<file path="src/rtl/qam_readout_arbiter.sv">
// rtl/qam_readout_arbiter.sv - round-robin read-out of two QAM demapper FIFOs onto one host port
// One channel is granted at a time and drained for up to BURST_LEN symbols.
module qam_readout_arbiter #(
  parameter int DATA_W    = 4,
  parameter int BURST_LEN = 8
) (
  input  logic              dclk,
  input  logic              reset,
  input  logic              enable,
  input  logic              ch0_available,
  input  logic              ch0_rdempty,
  output logic              ch0_rdreq,
  input  logic [DATA_W-1:0] ch0_q,
  input  logic              ch1_available,
  input  logic              ch1_rdempty,
  output logic              ch1_rdreq,
  input  logic [DATA_W-1:0] ch1_q,
  output logic [1:0]        grant,
  output logic [DATA_W-1:0] host_data,
  output logic              host_ch,
  output logic              host_valid,
  input  logic              host_ready,
  output logic              burst_done,
  output logic [7:0]        burst_count
);

  typedef enum logic [2:0] {IDLE, READ, FETCH, HOLD, DONE} state_t;

  localparam logic [7:0] BURST_MAX = 8'(BURST_LEN);

  state_t              state;
  logic                rr_last;
  logic                gidx;
  logic                g_empty;
  logic [DATA_W-1:0]   g_q;
  logic                rd_go;

  assign gidx    = grant[1];
  assign g_empty = gidx ? ch1_rdempty : ch0_rdempty;
  assign g_q     = gidx ? ch1_q : ch0_q;

  // The read strobe is decoded from the READ state so the FIFO word lands
  // one cycle later, exactly when FETCH captures it.
  assign rd_go     = (state == READ) && enable && !g_empty;
  assign ch0_rdreq = rd_go && grant[0];
  assign ch1_rdreq = rd_go && grant[1];

  always_ff @(posedge dclk) begin
    if (reset) begin
      state       <= IDLE;
      grant       <= 2'b00;
      host_valid  <= 1'b0;
      host_data   <= '0;
      host_ch     <= 1'b0;
      burst_done  <= 1'b0;
      burst_count <= 8'd0;
      rr_last     <= 1'b1;
    end else begin
      burst_done <= 1'b0;
      case (state)
        IDLE: begin
          grant <= 2'b00;
          if (enable && (ch0_available || ch1_available)) begin
            if (ch0_available && ch1_available)
              grant <= rr_last ? 2'b01 : 2'b10;
            else if (ch0_available)
              grant <= 2'b01;
            else
              grant <= 2'b10;
            burst_count <= 8'd0;
            state       <= READ;
          end
        end
        READ: begin
          if (rd_go) begin
            state <= FETCH;
          end else begin
            burst_done <= 1'b1;
            state      <= DONE;
          end
        end
        FETCH: begin
          host_data  <= g_q;
          host_ch    <= gidx;
          host_valid <= 1'b1;
          state      <= HOLD;
        end
        HOLD: begin
          if (host_ready) begin
            host_valid  <= 1'b0;
            burst_count <= burst_count + 8'd1;
            if (burst_count + 8'd1 == BURST_MAX) begin
              burst_done <= 1'b1;
              state      <= DONE;
            end else begin
              state <= READ;
            end
          end
        end
        DONE: begin
          rr_last <= gidx;
          grant   <= 2'b00;
          state   <= IDLE;
        end
        default: state <= IDLE;
      endcase
    end
  end

endmodule
</file>
<file path="config.mk">
export PLATFORM = asap7
export DESIGN_NAME = qam_readout_arbiter
export DESIGN_NICKNAME = d
export VERILOG_FILES = /design/src/rtl/qam_readout_arbiter.sv
export SDC_FILE = /design/constraint.sdc
export NUM_CORES = 1
export LEC_CHECK = 0
export BUFFER_PORTS_ARGS = -buffer_cell BUFx2_ASAP7_75t_R
export CORE_UTILIZATION = 35
export CORNER = BC
export CTS_CLUSTER_SIZE = 28
export DETAILED_ROUTE_END_ITERATION = 8
export SETUP_SLACK_MARGIN = 5.0
export SLEW_MARGIN = 20
export SYNTH_ARGS = -nofsm -noshare
export SYNTH_HDL_FRONTEND = slang
export SYNTH_SLANG_ARGS = --single-unit
</file>
<file path="constraint.sdc">
# times in ps, capacitances in fF
create_clock -name dclk -period 260 [get_ports dclk]
set_input_delay 52 -clock dclk [delete_from_list [all_inputs] [get_ports dclk]]
set_output_delay 52 -clock dclk [all_outputs]
set_load 0.5 [all_outputs]
</file>
<file path="asap7_excerpts/config.mk">
# Excerpt of asap7/config.mk
# The design's config.mk overrides what is set with ?=.
export DONT_USE_CELLS          = *x1p*_ASAP7* *xp*_ASAP7*
export DONT_USE_CELLS          += SDF* ICG*
export PLACE_DENSITY ?= 0.60
export MIN_ROUTING_LAYER       ?= M2
export MIN_CLK_ROUTING_LAYER   ?= M4
export MAX_ROUTING_LAYER       ?= M7
</file>
<file path="asap7_excerpts/tech.lef">
# Excerpt of asap7/lef/asap7_tech_1x_201209.lef
LAYER M2
  TYPE ROUTING ;
  DIRECTION HORIZONTAL ;
  WIDTH 0.018 ;
  PITCH 0.045 0.036 ;
END M2
LAYER M3
  TYPE ROUTING ;
  DIRECTION VERTICAL ;
  PITCH 0.036 ;
  WIDTH 0.018 ;
END M3
LAYER M4
  TYPE ROUTING ;
  DIRECTION HORIZONTAL ;
  PITCH 0.048 ;
  WIDTH 0.024 ;
END M4
LAYER M5
  TYPE ROUTING ;
  DIRECTION VERTICAL ;
  PITCH 0.048 ;
  WIDTH 0.024 ;
END M5
LAYER M6
  TYPE ROUTING ;
  DIRECTION HORIZONTAL ;
  PITCH 0.064 ;
  WIDTH 0.032 ;
END M6
LAYER M7
  TYPE ROUTING ;
  DIRECTION VERTICAL ;
  PITCH 0.064 ;
  WIDTH 0.032 ;
  TYPE ROUTING ;
  DIRECTION VERTICAL ;
END M7
# Excerpt of asap7/lef/asap7sc7p5t_28_R_1x_220121a.lef
SITE asap7sc7p5t
  CLASS CORE ;
  SIZE 0.054 BY 0.270 ;
END asap7sc7p5t
</file>
<file path="asap7_excerpts/setRC.tcl">
# Excerpt of asap7/setRC.tcl
# Resistance in kohm and capacitance in fF, per um of wire. Final timing uses extracted values instead.
set_layer_rc -layer M2 -resistance 4.62311E-02 -capacitance 1.84542E-01
set_layer_rc -layer M3 -resistance 3.63251E-02 -capacitance 1.53955E-01
set_layer_rc -layer M4 -resistance 2.03083E-02 -capacitance 1.89434E-01
set_layer_rc -layer M5 -resistance 1.93005E-02 -capacitance 1.71593E-01
set_layer_rc -layer M6 -resistance 1.18619E-02 -capacitance 1.76146E-01
set_layer_rc -layer M7 -resistance 1.25311E-02 -capacitance 1.47030E-01
set_wire_rc -signal -resistance 3.23151E-02 -capacitance 1.73323E-01
set_wire_rc -clock -resistance 5.13971E-02 -capacitance 1.44549E-01
</file>
<file path="asap7_excerpts/cells.lib">
/* Excerpt of the cell library that the flow read, with its values unchanged. It holds, for a
   selection of cell families, the type with the most instances after synthesis (run 1). Some cells
   of the worst setup path after synthesis (run 1) are included. Delay tables are given for some
   arcs of that path, cut to the rows and columns near its slews and loads. Of an arc's conditions,
   only those that set its delay on the path are kept. All files have the units and conditions of
   the first. Other cells, attributes and tables are omitted. */
/* asap7/lib/NLDM/asap7sc7p5t_AO_RVT_FF_nldm_211120.lib.gz */
library (asap7sc7p5t_AO_RVT_FF_nldm_211120) {
  delay_model : table_lookup;
  capacitive_load_unit (1,ff);
  leakage_power_unit : "1pW";
  time_unit : "1ps";
  voltage_unit : "1V";
  nom_temperature : 0;
  nom_voltage : 0.77;
  operating_conditions (PVT_0P77V_0C) {
    process : 1;
    temperature : 0;
    voltage : 0.77;
  }
  lu_table_template (delay_template_7x7_x1) {
    variable_1 : input_net_transition;
    variable_2 : total_output_net_capacitance;
  }
  cell (AO211x2_ASAP7_75t_R) {
    area : 0.23328;
    pin (Y) {
      direction : output;
      function : "(A1 * A2) + (B) + (C)";
      timing () {
        related_pin : "B";
        timing_sense : positive_unate;
        timing_type : combinational;
        when : "(A1 * !A2 * !C)";
        cell_rise (delay_template_7x7_x1) {
          index_1 ("10, 20");
          index_2 ("1.44, 2.88");
          values ( \
            "18.7675, 21.3153", \
            "21.8675, 24.4026" \
          );
        }
      }
    }
    pin (A1) {
      direction : input;
      capacitance : 0.99904;
    }
    pin (A2) {
      direction : input;
      capacitance : 0.946684;
    }
    pin (B) {
      direction : input;
      capacitance : 0.903784;
    }
    pin (C) {
      direction : input;
      capacitance : 0.944065;
    }
  }
  cell (AO21x1_ASAP7_75t_R) {
    area : 0.08748;
    leakage_power () {
      value : 82.0151;
    }
    pin (Y) {
      direction : output;
      function : "(A1 * A2) + (B)";
    }
    pin (A1) {
      direction : input;
      capacitance : 0.620008;
    }
    pin (A2) {
      direction : input;
      capacitance : 0.634173;
    }
    pin (B) {
      direction : input;
      capacitance : 0.634463;
    }
  }
}
/* asap7/lib/NLDM/asap7sc7p5t_INVBUF_RVT_FF_nldm_220122.lib.gz */
library (asap7sc7p5t_INVBUF_RVT_FF_nldm_211120) {
  lu_table_template (delay_template_7x7_x1) {
    variable_1 : input_net_transition;
    variable_2 : total_output_net_capacitance;
  }
  cell (BUFx6f_ASAP7_75t_R) {
    area : 0.1458;
    pin (Y) {
      direction : output;
      function : "A";
      timing () {
        related_pin : "A";
        timing_sense : positive_unate;
        timing_type : combinational;
        cell_fall (delay_template_7x7_x1) {
          index_1 ("5, 10");
          index_2 ("5.76, 11.52");
          values ( \
            "13.293, 16.0337", \
            "14.9841, 17.745" \
          );
        }
      }
    }
    pin (A) {
      direction : input;
      capacitance : 1.33316;
    }
  }
  cell (INVx1_ASAP7_75t_R) {
    area : 0.04374;
    leakage_power () {
      value : 32.6162;
    }
    pin (Y) {
      direction : output;
      function : "!A";
    }
    pin (A) {
      direction : input;
      capacitance : 0.683716;
    }
  }
  cell (INVx2_ASAP7_75t_R) {
    area : 0.05832;
    pin (Y) {
      direction : output;
      function : "!A";
      timing () {
        related_pin : "A";
        timing_sense : negative_unate;
        timing_type : combinational;
        cell_rise (delay_template_7x7_x1) {
          index_1 ("5, 10");
          index_2 ("1.44, 2.88, 5.76");
          values ( \
            "4.89116, 6.83512, 10.7036", \
            "6.27745, 8.52927, 12.3304" \
          );
        }
      }
    }
    pin (A) {
      direction : input;
      capacitance : 1.32045;
    }
  }
}
/* asap7/lib/NLDM/asap7sc7p5t_OA_RVT_FF_nldm_211120.lib.gz */
library (asap7sc7p5t_OA_RVT_FF_nldm_211120) {
  cell (OA211x2_ASAP7_75t_R) {
    area : 0.11664;
    leakage_power () {
      value : 109.87;
    }
    pin (Y) {
      direction : output;
      function : "(A1 * B * C) + (A2 * B * C)";
    }
    pin (A1) {
      direction : input;
      capacitance : 0.541166;
    }
    pin (A2) {
      direction : input;
      capacitance : 0.570419;
    }
    pin (B) {
      direction : input;
      capacitance : 0.437017;
    }
    pin (C) {
      direction : input;
      capacitance : 0.447261;
    }
  }
}
/* asap7/lib/NLDM/asap7sc7p5t_SIMPLE_RVT_FF_nldm_211120.lib.gz */
library (asap7sc7p5t_SIMPLE_RVT_FF_nldm_250407) {
  lu_table_template (delay_template_7x7) {
    variable_1 : input_net_transition;
    variable_2 : total_output_net_capacitance;
  }
  cell (AND3x1_ASAP7_75t_R) {
    area : 0.08748;
    cell_leakage_power : 64.4823;
    leakage_power () {
      value : 64.4823;
    }
    pin (Y) {
      direction : output;
      function : "(A * B * C)";
    }
    pin (A) {
      direction : input;
      capacitance : 0.653322;
    }
    pin (B) {
      direction : input;
      capacitance : 0.612447;
    }
    pin (C) {
      direction : input;
      capacitance : 0.645417;
    }
  }
  cell (AND5x2_ASAP7_75t_R) {
    area : 0.2916;
    pin (Y) {
      direction : output;
      function : "(A * B * C * D * E)";
      timing () {
        related_pin : "D";
        timing_sense : positive_unate;
        timing_type : combinational;
        cell_rise (delay_template_7x7) {
          index_1 ("5, 10, 20, 40, 80");
          index_2 ("5.76, 11.52");
          values ( \
            "35.7028, 44.7814", \
            "36.7205, 45.7916", \
            "38.3119, 47.3859", \
            "40.7251, 49.857", \
            "43.8366, 53.1216" \
          );
        }
      }
    }
    pin (A) {
      direction : input;
      capacitance : 1.08663;
    }
    pin (B) {
      direction : input;
      capacitance : 1.0386;
    }
    pin (C) {
      direction : input;
      capacitance : 1.07039;
    }
    pin (D) {
      direction : input;
      capacitance : 1.03709;
    }
    pin (E) {
      direction : input;
      capacitance : 1.02537;
    }
  }
}
/* asap7/lib/NLDM/asap7sc7p5t_SEQ_RVT_FF_nldm_220123.lib */
library (asap7sc7p5t_SEQ_RVT_FF_nldm_220123) {
  cell (DFFHQNx1_ASAP7_75t_R) {
    area : 0.2916;
    leakage_power () {
      value : 150.698;
    }
    pin (QN) {
      direction : output;
      function : "IQN";
    }
    pin (CLK) {
      direction : input;
      capacitance : 0.52201;
    }
    pin (D) {
      direction : input;
      capacitance : 0.62135;
    }
    ff (IQN,IQNN) {
      clocked_on : "CLK";
      next_state : "!D";
    }
  }
}
</file>
==> Yosys cells after proc, flatten, opt, wreduce, memory -nomap -nowiden <==
Index checks and enable logic that the tools add are counted.
{ "classes": {"addsub": 1, "mul": 0, "div_mod_pow": 0, "magnitude_cmp": 0, "eq_ne": 7, "shift": 0, "mux": 21, "bitwise": 0, "reduce_logical": 15} }
{ "ops": {"columns": ["cell", "n"], "rows": [
  ["two-way mux 8 bit", 2],
  ["one-hot mux 8 bit (2 select lines)", 1],
  ["two-way mux 3 bit", 4],
  ["one-hot mux 3 bit (4 select lines)", 1],
  ["adder 8 x 1 -> 8 bit (second input constant)", 1],
  ["equality test 8 x 4 -> 1 bit (second input constant)", 1],
  ["two-way mux 2 bit", 4],
  ["equality test 3 x 2 -> 1 bit (second input constant)", 2],
  ["logical AND 1 bit", 6],
  ["nonzero test 2 bit", 3],
  ["two-way mux 1 bit", 5],
  ["two-way mux 4 bit", 1],
  ["!= test 2 bit (second input constant)", 2],
  ["one-hot mux 1 bit (2 select lines)", 2],
  ["one-hot mux 2 bit (2 select lines)", 1],
  ["AND reduction 2 bit", 2],
  ["equality test 3 x 1 -> 1 bit (second input constant)", 1],
  ["equality test 3 bit (second input constant)", 1],
  ["logical NOT 3 bit", 1],
  ["AND reduction 3 bit", 1],
  ["logical NOT 1 bit", 1],
  ["logical OR 1 bit", 1]
]} }
{ "totals": {"ff_bits": 21, "latch_bits": 0, "mem_bits_rw": 0, "mem_bits_ro": 0, "out_inout_bits": 19, "wordCells": 52, "mem_count": 0} }

==> Depth between registers and ports, before layout <==
Gate-level depths: netlist (run 1).
{ "depth": {"depth_word": 5, "mapped_depth": 5, "ltp_nobuf": 4} }

==> Least setup slack after synthesis (run 1) <==
No wires, ideal clock.
{ "synth_timing": {"kind": "input to register", "from": "input reset", "to": "register burst_count[7]", "setup_ps": 15.1, "arrival_ps": 157.0, "required_time_ps": 244.9, "slack_ps": 87.9, "stages": 5, "path_buffers": 1, "path_cell_list": "BUFx6f -> INVx2 -> AND5x2 -> AND5x2 -> AO211x2"} }
{ "synth_rtl": {"columns": ["item", "line", "text"], "rows": [
  ["start: declaration", "8", "input logic reset,"],
  ["end signal: assignment", "91", "burst_count <= burst_count + 8'd1;"],
  ["end: declaration", "24", "output logic [7:0] burst_count"]
]} }

==> Worst setup path in the final report (run 1) <==
{ "layout_timing": {"from": "register state[0]", "to": "output ch1_rdreq"} }
{ "layout_via": {"elab_chain_len": 4} }
{ "layout_rtl": {"columns": ["item", "line", "text"], "rows": [
  ["start: declaration", "31", "state_t state;"],
  ["start signal: assignment", "50", "state <= IDLE;"],
  ["start signal: assignment", "71", "state <= READ;"],
  ["start signal: assignment", "76", "state <= FETCH;"],
  ["equality test 3 x 1 -> 1 bit", "44", "assign rd_go = (state == READ) && enable && !g_empty;"],
  ["logical AND 1 bit (2 in series)", "44", null],
  ["logical AND 1 bit", "46", "assign ch1_rdreq = rd_go && grant[1];"],
  ["end: declaration", "16", "output logic ch1_rdreq,"]
]} }
Every way passes these cells.

==> Use of the excerpt's cells after synthesis (run 1) <==
{ "synth_cell_usage": {"columns": ["lib_cell", "n", "area_um2"], "rows": [
  ["INVx1", 22, 0.962],
  ["DFFHQNx1", 21, 6.124],
  ["AND3x1", 12, 1.050],
  ["OA211x2", 10, 1.166],
  ["AO21x1", 10, 0.875],
  ["BUFx6f", 4, 0.583],
  ["AND5x2", 2, 0.583],
  ["AO211x2", 2, 0.467],
  ["INVx2", 2, 0.117],
  ["types not in the excerpt (20)", 59, 5.759],
  ["all cells", 144, 17.686]
]} }

==> Cell delays on the worst setup path before layout (run 1) <==
No wires, ideal clock.
{ "synth_launch": {"kind": "input to register", "port_arrival_ps": 52.0} }
{ "synth_arcs": {"columns": ["lib_cell", "pins", "edge_in_out", "in_slew_ps", "load_cap_fF", "cell_delay_ps"], "rows": [
  ["BUFx6f", "A to Y", "fall to fall", 0.0, 7.56, 12.5],
  ["INVx2", "A to Y", "fall to rise", 9.8, 2.71, 8.2],
  ["AND5x2", "D to Y", "rise to rise", 10.4, 5.12, 35.8],
  ["AND5x2", "D to Y", "rise to rise", 23.1, 0.89, 31.0],
  ["AO211x2", "B to Y", "rise to rise", 10.8, 0.62, 17.6]
]} }
{ "synth_path_end": {"arrival_ps": 157.0, "required_time_ps": 244.9, "slack_ps": 87.9} }

==> results of run 1 <==
==> layer usage <==
metal | up-vias | track usage, % | wire length [um]
M6 | 0 | 0 | 0
M5 | 0 | 2.47 | 21
M3 | 85 | 11.3 | 176
M2 | 684 | 9.65 | 112
M4 | 33 | 0.976 | 23
M7 | - | 0 | 0
M1 | 552 | - | -
==> worst max path at each step <==
stage              from              to
2_1_floorplan     reset  burst_count[7]
3_3_place_gp      reset  burst_count[7]
3_5_place_dp      reset  burst_count[7]
4_1_cts        state[0]       ch1_rdreq
5_1_grt        state[0]       ch1_rdreq
6_report       state[0]       ch1_rdreq
==> flip-flops by register name, indices dropped and copies added (netlist names) <==
register and cells:
host_ch 1, burst_count 8, host_data 4, state 3
host_valid 1, grant 2, rr_last 1, burst_done 1
==> per-stage QoR <==
stage | std cells | setup WS [ps] | util [%] | hold WS [ps] | total power, mW
4_1_cts | 225 | 34.2 | 42.3 | 30.8 | 0.229
5_1_grt | 225 | 26.2 | 42.3 | 30.8 | 0.234
3_5_place_dp | 221 | 59.4 | 41.7 | 48.8 | 0.173
3_3_place_gp | 221 | 61.0 | 41.7 | 48.7 | 0.173
6_report | 225 | 35.8 | 42.3 | 32.0 | 0.226
2_1_floorplan | 144 | 87.9 | - | 47.2 | 0.165
==> cell families after synthesis <==
kind of cell | after synthesis | synth area share, %
AOI/OAI and AO/OA | 37 | 24.1
DFF | 21 | 34.6
and+or+nand+nor | 52 | 29.3
buffers and inverters | 34 | 12.0
==> final cells by class <==
type | instances | share of cell area [%]
inverters | 25 | 5.49
clock buffers | 4 | 1.39
flip-flops and latches | 21 | 29.2
well taps | 52 | 7.22
multi-input cells | 89 | 44.9
repair buffers | 34 | 11.8
==> cell usage after synthesis, types with 2 or more instances <==
cell	count
AO211x2_ASAP7_75t_R	2
INVx1_ASAP7_75t_R	22
OA211x2_ASAP7_75t_R	10
BUFx6f_ASAP7_75t_R	4
OA21x2_ASAP7_75t_R	4
NOR2x1_ASAP7_75t_R	7
AO32x1_ASAP7_75t_R	5
AND4x1_ASAP7_75t_R	2
AND3x1_ASAP7_75t_R	12
NAND2x1_ASAP7_75t_R	9
INVx2_ASAP7_75t_R	2
OR2x2_ASAP7_75t_R	2
BUFx2_ASAP7_75t_R	3
OR3x1_ASAP7_75t_R	4
BUFx3_ASAP7_75t_R	2
AND2x2_ASAP7_75t_R	9
OAI21x1_ASAP7_75t_R	3
DFFHQNx1_ASAP7_75t_R	21
AO21x1_ASAP7_75t_R	10
AND5x2_ASAP7_75t_R	2
==> cells in the final DEF, fill, tap and decap left out, types with 3 or more instances in the layout <==
master and instances:
BUFx2_ASAP7_75t_R 38, INVx1_ASAP7_75t_R 22, DFFHQNx1_ASAP7_75t_R 21, AND3x1_ASAP7_75t_R 12, OA211x2_ASAP7_75t_R 10, AO21x1_ASAP7_75t_R 10, NAND2x1_ASAP7_75t_R 9, AND2x2_ASAP7_75t_R 9
NOR2x1_ASAP7_75t_R 7, AO32x1_ASAP7_75t_R 5, OR3x1_ASAP7_75t_R 4, OA21x2_ASAP7_75t_R 4, OAI21x1_ASAP7_75t_R 3
==> worst max-delay path, stage by stage (launching register included) <==
cell and delay, ps:
DFFHQNx1_ASAP7_75t_R 54, INVx1_ASAP7_75t_R 25, AND3x1_ASAP7_75t_R 27, AND3x1_ASAP7_75t_R 19, BUFx2_ASAP7_75t_R 13
==> power by group through the flow <==
stage / clock (mW) / combinational [mW] / sequential [mW]
2_1_floorplan: 0 / 0.0312 / 0.134
3_3_place_gp: 0 / 0.0375 / 0.136
3_5_place_dp: 0 / 0.0377 / 0.136
4_1_cts: 0.0605 / 0.0379 / 0.131
5_1_grt: 0.0629 / 0.0395 / 0.131
6_report: 0.0578 / 0.0377 / 0.131
==> reports/summary.txt, run 1 <==
========================================================================
Post-route antenna net violation count                                 0
Synthesis-stage register bit count                                    21
Switching pwr                                                  0.0593 mW
Data required, critical path                                      208 ps
Layout Area Growth over Synthesis                                  18.7%
Internal power                                                  0.167 mW
Die Span X                                                       9.11 um
Total of cells resized after clock tree synthesis                      0
Async set or reset register ratio after synthesis                     0%
Final clock period utilization by the worst path                   86.2%
Overall via count from detail_route                                 1354
Max VDD drop                                                     2.64 mV
Synthesized cell area                                           17.7 um2
Startpoint of the most critical register-to-register path       state[1]
Via count normalized by instance count                              6.02
Synth top area share                                               34.6%
Syn Nets                                                             160
Starting Density                                                   35.6%
Area leader, netlist                                        DFFHQNx1_ASAP7_75t_R
HP Class                                                    primary input to flip-flop
Crit-path max FO                                                       7
Total Wirelength                                                  334 um
Number of global-route vias before repair                           1329
Nets                                                                 190
Worst-path clk slew                                                26 ps
Cells taking the most area after synthesis                  DFFHQNx1_ASAP7_75t_R, OA211x2_ASAP7_75t_R, AND3x1_ASAP7_75t_R, INVx1_ASAP7_75t_R, AO21x1_ASAP7_75t_R
Time the worst path needs with I/O delays and setup               224 ps
Crit path launch type                                          flip-flop
Number of instances in the synthesized netlist                       144
Total global routing overflow                                          0
I/O Buffers                                                           34
Skew-Pair Late Insertion Delay                                     34 ps
Leakage power of the design                                      12.5 nW
Post-Place Cell Area                                            20.7 um2
FMAX                                                            4460 MHz
Total Die Area                                                  83.0 um2
Wire length per cell                                             1.48 um
Destination of the worst hold path                            host_valid
Arrival time at the worst endpoint                                172 ps
Area occupied by multi-input gates                              9.43 um2
Count of different cell masters after synthesis                       29
Die Ht                                                           9.11 um
Final estimated routing congestion in global placement             0.512
Post-cts hold buffer count                                             0
Inserted Diodes                                                        0
Post-DP HPWL                                                      264 um
Endpoint of the worst register-to-register path             burst_count[7]
Reg power frac                                                     57.8%
TritonCTS clock tree                                                done
Number of cells on the worst reg-to-reg path                           4
Final Skew                                                       2.60 ps
Io pins                                                               35
Fraction of layout cells with a size suffix above 1                41.6%
Inserted Clock Buffers                                                 3
Longest Clk Path Bufs                                                  2
Clock sink count                                                      21
Final Hold Violating Endpoints                                         0
Drc violations                                                         0
Number of detailed-route iterations in the first pass                  2
TNS Setup                                                           0 ps
Avg Inst Size Synth                                            0.123 um2
Final count of negative-setup-slack endpoints                          0
Global-route wire length before repair                            534 um
Outcome                                                     finished, final reports clean
Hold path startpoint                                               reset
Cell Pwr Density                                            10800 mW/mm2
Largest net degree at the start of global routing                     14
Global-route usage over all layers                                 5.08%
Max capacitance violation total                                        0
Setup slack of the worst register-to-register path                 80 ps
Clock root buffer                                           BUFx2_ASAP7_75t_R
DRT iter0 DRCs                                                        50
Final Cell Area                                                 21.0 um2
Area taken by flip-flops and latches                            6.12 um2
Total setup buffers inserted after CTS                                 0
Primary flip-flop cell chosen by synthesis mapping          DFFHQNx1_ASAP7_75t_R
Core Rows                                                             26
Critical path type                                          flip-flop to primary output
Sequential area share after synthesis                              34.6%
Transition time of the tightest slew-check pin                   67.1 ps
Setup repair after global routing missed its margin                   no
Switching Share                                                    26.2%
Filler cell count                                                    268
Clock group share of total power                                   25.5%
Crit end category                                           primary output
Total of warnings raised by yosys                                      1
Pins over their slew limit                                             0
Part of the power in combinational logic                           16.7%
H-tree depth                                                           1
Core box area                                                   49.7 um2
Depth of the worst hold-timing path                                    2
Slew HR                                                            79.0%
========================================================================
Power figures use the tool's default switching activity.
==> inputs of run 2 (changes only) <==
CORE_UTILIZATION = 45   (was 35)
PLACE_DENSITY = 0.7   (was not set)
==> reports/summary.txt, run 2 (same netlist as run 1, synthesis figures left out) <==
======================================================================
Area occupied by multi-input gates                            9.43 um2
Commonest non-fill, non-tap cell in the layout            BUFx2_ASAP7_75t_R
Final Skew                                                     2.77 ps
Core Rows                                                           22
TNS Setup                                                         0 ps
TritonCTS clock tree                                              done
Inserted Diodes                                                      0
Post-route antenna net violation count                               0
DRT M2 WL                                                       128 um
Final Hold Violating Endpoints                                       0
Time the worst path needs with I/O delays and setup             225 ps
Nets                                                               190
Wire length per cell                                           1.49 um
Clock sink count                                                    21
Crit path launch type                                        flip-flop
Number of global-route vias before repair                         1290
Final clock period utilization by the worst path                 86.4%
Core box area                                                 36.9 um2
Worst-path cell chain                                     INVx1, AND3x1, AND3x1, BUFx2
Commonest cells after routing, fill and taps aside        BUFx2_ASAP7_75t_R, INVx1_ASAP7_75t_R, DFFHQNx1_ASAP7_75t_R
WL M4                                                            32 um
Longest Clk Path Bufs                                                2
Largest stage delay on the critical path                         55 ps
Critical path type                                        flip-flop to primary output
Die Span X                                                     8.27 um
H-tree depth                                                         1
Max capacitance violation total                                      0
Total of cells resized after clock tree synthesis                    0
DRT iter0 DRCs                                                      46
Registers with the most flip-flops                        burst_count (8), host_data (4), state (3)
HP Class                                                  primary input to flip-flop
Final estimated routing congestion in global placement           0.466
Die Ht                                                         8.27 um
Final count of negative-setup-slack endpoints                        0
Global-route usage over all layers                               6.07%
Outcome                                                   finished, final reports clean
Io pins                                                             35
Largest net degree at the start of global routing                   14
I/O Buffers                                                         34
Final cell count without fillers                                   217
Leakage power of the design                                    12.5 nW
Crit-path max FO                                                     7
Post-cts hold buffer count                                           0
FMAX                                                          4450 MHz
Slew HR                                                          80.0%
Via count normalized by instance count                            6.17
Total setup buffers inserted after CTS                               0
Cell type of the slowest stage on the worst timing path   DFFHQNx1_ASAP7_75t_R
Data required, critical path                                    208 ps
Pins over their slew limit                                           0
Total global routing overflow                                        0
Overall via count from detail_route                               1339
Filler cell count                                                  228
Biggest register                                           burst_count
Area taken by flip-flops and latches                          6.12 um2
Total Die Area                                                68.4 um2
Post-DP HPWL                                                    256 um
Max VDD drop                                                   3.39 mV
Skew-Pair Late Insertion Delay                                   35 ps
Number of detailed-route iterations in the first pass                4
Worst-path clk slew                                              26 ps
Total M3 wirelength after detailed routing                      148 um
Starting Density                                                 47.9%
Arrival time at the worst endpoint                              173 ps
Clock root buffer                                         BUFx2_ASAP7_75t_R
Number of flip-flops under the largest register name                 8
Total Wirelength                                                324 um
Setup repair after global routing missed its margin                 no
Layout Area Growth over Synthesis                                17.4%
Global-route wire length before repair                          536 um
Cell Pwr Density                                          10900 mW/mm2
Crit end category                                         primary output
Fraction of layout cells with a size suffix above 1              41.6%
Drc violations                                                       0
Inserted Clock Buffers                                               3
Most prevalent standard cell on the critical path         AND3x1_ASAP7_75t_R
Inst Count DP                                                      213
Transition time of the tightest slew-check pin                 64.0 ps
======================================================================
-- run 2: cell counts in the layout (fill, tap and decap cells not counted) --
Identical to the previous run, type by type.
-- run 2: routing by layer --
metal / part of all wire (%) / track usage (%)
M7: 0 / 0
M6: 0 / 0
M2: 40 / 13.3
M3: 46 / 11.2
M5: 4.3 / 2.19
M4: 9.9 / 3.07
-- run 2: final timing paths --
| path | startpoint | to | slack, ps | cells past startpoint |
|---|---|---|---|---|
| hold / removal | reset | grant[1] | 32 | 2 |
| hold reg to reg | rr_last | rr_last | 50 | 2 |
| setup reg to reg | state[1] | burst_count[7] | 82 | 4 |
| setup / recovery | state[0] | ch0_rdreq | 35 | 4 |
-- run 2: stage by stage --
step / utilization (%) / power [mW] / instance area, um2 / hold WS (ps) / setup slack (ps)
finish: 56.3 / 0.225 / 20.8 / 32.1 / 35.3
global route: 56.3 / 0.232 / 20.8 / 30.7 / 29.2
CTS: 56.3 / 0.227 / 20.8 / 31.8 / 34.9
detailed placement: 55.5 / 0.173 / 20.5 / 49.0 / 59.3
global placement: 55.5 / 0.173 / 20.5 / 49.5 / 61.4
floorplan: - / 0.165 / 17.7 / 47.2 / 87.9
-- run 2: worst max-delay path: cells and delay by family, from the launching register on --
| kind | cells | cell delay (ps) |
|---|---|---|
| and+or+nand+nor | 2 | 45 |
| DFF | 1 | 55 |
| buffers and inverters | 2 | 37 |
-- run 2: report_power, final --
group          internal [mW]  switching [mW]
clock network         0.0206          0.0363
registers              0.126         0.00463
logic                 0.0201          0.0175
total                  0.167          0.0584
-- run 2: final cells by class --
type / count / share of cell area (%)
Sequential cell: 21 / 29.5
Clock buffer: 4 / 1.40
Tap cell: 44 / 6.18
Inverter: 25 / 5.55
Timing Repair Buffer: 34 / 11.9
Multi-Input combinational cell: 89 / 45.4
==> inputs of run 3 (changes only) <==
SETUP_SLACK_MARGIN = 50.0   (was 5.0)
==> reports/summary.txt, run 3 (same netlist as run 1, synthesis figures left out) <==
=====================================================================
H-tree depth                                                        1
Die Span X                                                    8.27 um
Post-cts hold buffer count                                          0
Clock group share of total power                                24.8%
Post-DP HPWL                                                   256 um
DRT iter0 DRCs                                                     46
Global-route wire length before repair                         546 um
Crit end category                                        primary output
Biggest register                                          burst_count
Internal power                                               0.170 mW
FMAX                                                         4900 MHz
Post-Place Cell Area                                         20.5 um2
Global-route usage over all layers                              6.17%
HP Class                                                 primary input to flip-flop
Crit path launch type                                       flip-flop
Switching pwr                                               0.0596 mW
Data required, critical path                                   208 ps
Commonest cells after routing, fill and taps aside       BUFx2_ASAP7_75t_R, INVx1_ASAP7_75t_R, DFFHQNx1_ASAP7_75t_R
Max VDD drop                                                  3.46 mV
Time the worst path needs with I/O delays and setup            204 ps
Total Die Area                                               68.4 um2
Filler cell count                                                 225
Core box area                                                36.9 um2
TritonCTS clock tree                                             done
Via count normalized by instance count                           5.97
Io pins                                                            35
Final Cell Area                                              21.5 um2
Fraction of layout cells with a size suffix above 1             47.5%
Wire length per cell                                          1.46 um
Number of detailed-route iterations in the first pass               4
Transition time of the tightest slew-check pin                63.4 ps
Starting Density                                                47.9%
Post-route antenna net violation count                              0
Final estimated routing congestion in global placement          0.466
Overall via count from detail_route                              1343
Number of global-route vias before repair                        1325
Total global routing overflow                                       0
Final count of negative-setup-slack endpoints                       0
Largest net degree at the start of global routing                  14
Setup repair after global routing missed its margin                no
Pins over their slew limit                                          0
Core Rows                                                          22
Worst-path clk slew                                             26 ps
Drc violations                                                      0
TNS Setup                                                        0 ps
Arrival time at the worst endpoint                             152 ps
Crit-path max FO                                                    4
Commonest non-fill, non-tap cell in the layout           BUFx2_ASAP7_75t_R
Setup slack of the worst register-to-register path              88 ps
Switching Share                                                 25.9%
Skew-Pair Late Insertion Delay                                  35 ps
Part of the power in combinational logic                        18.7%
Cell Pwr Density                                         10700 mW/mm2
Critical path type                                       flip-flop to primary output
Max capacitance violation total                                     0
Fin Hold WS                                                   33.2 ps
Total Wirelength                                               328 um
Longest Clk Path Bufs                                               2
Clock sink count                                                   21
Final Skew                                                    2.70 ps
Post-layout worst setup margin                                56.0 ps
Inserted Diodes                                                     0
Outcome                                                  finished, final reports clean
Leakage power of the design                                   13.8 nW
Final cell count without fillers                                  225
Layout Area Growth over Synthesis                               21.8%
Inserted Clock Buffers                                              3
Nets                                                              198
Die Ht                                                        8.27 um
Number of flip-flops under the largest register name                8
Final Hold Violating Endpoints                                      0
Inst Count DP                                                     213
Slew HR                                                         80.2%
Clock root buffer                                        BUFx2_ASAP7_75t_R
Final clock period utilization by the worst path                78.4%
Reg power frac                                                  56.5%
Worst slack at placement                                      59.3 ps
I/O Buffers                                                        34
Registers with the most flip-flops                       burst_count (8), host_data (4), state (3)
=====================================================================
run 3: cell types whose count changed in the layout (fill, tap and decap cells not counted), sizes merged:
cell,change
BUF,+8
run 3: power groups by stage:
stage	Combinational, mW	Sequential, mW	Clock, mW
after floorplan	0.0312	0.134	0
after global placement	0.0374	0.136	0
after detailed placement	0.0375	0.136	0
after CTS	0.0399	0.130	0.0585
after global routing	0.0450	0.130	0.0612
final	0.0430	0.130	0.0571
run 3: final timing paths:
check            from  cells after the start              to
min reg2reg   rr_last                      2         rr_last
min             reset                      2        grant[1]
max reg2reg  state[1]                      4  burst_count[7]
max          grant[1]                      4       ch0_rdreq
run 3: worst max-delay path, cell delays in order, from the launching register on:
cell	delay, ps
DFFHQNx2_ASAP7_75t_R	51
NAND2x1_ASAP7_75t_R	12
OA211x2_ASAP7_75t_R	23
AND3x1_ASAP7_75t_R	18
BUFx2_ASAP7_75t_R	13
run 3: area by class of cell:
cell class	count	area, um2	share of cell area, %
inverters	25	1.18	5.48
repair buffers	42	3.18	14.7
flip-flops and latches	21	6.18	28.7
multi-input cells	89	9.43	43.8
clock buffers	4	0.292	1.35
well taps	44	1.28	5.95
run 3: metrics by stage:
| stage | power (mW) | util [%] |
|---|---|---|
| 3_5_place_dp | 0.173 | 55.5 |
| 4_1_cts | 0.229 | 56.9 |
| 5_1_grt | 0.236 | 58.4 |
| 6_report | 0.230 | 58.4 |
| 2_1_floorplan | 0.165 | - |
| 3_3_place_gp | 0.173 | 55.5 |
run 3: timing repair:
item                       CTS  global route
pin swaps                    1             2
gates resized for setup      3             3
setup endpoints to repair    2             2
setup buffers                2             6
run 3: layer usage:
layer  up-vias  wire (um)  global-route usage [%]
M5           0         14                    2.19
M3          74        150                    11.4
M4          20         31                    3.07
M6           0          0                       0
M7           -          0                       0
M2         681        132                    13.5
M1         568          -                       -
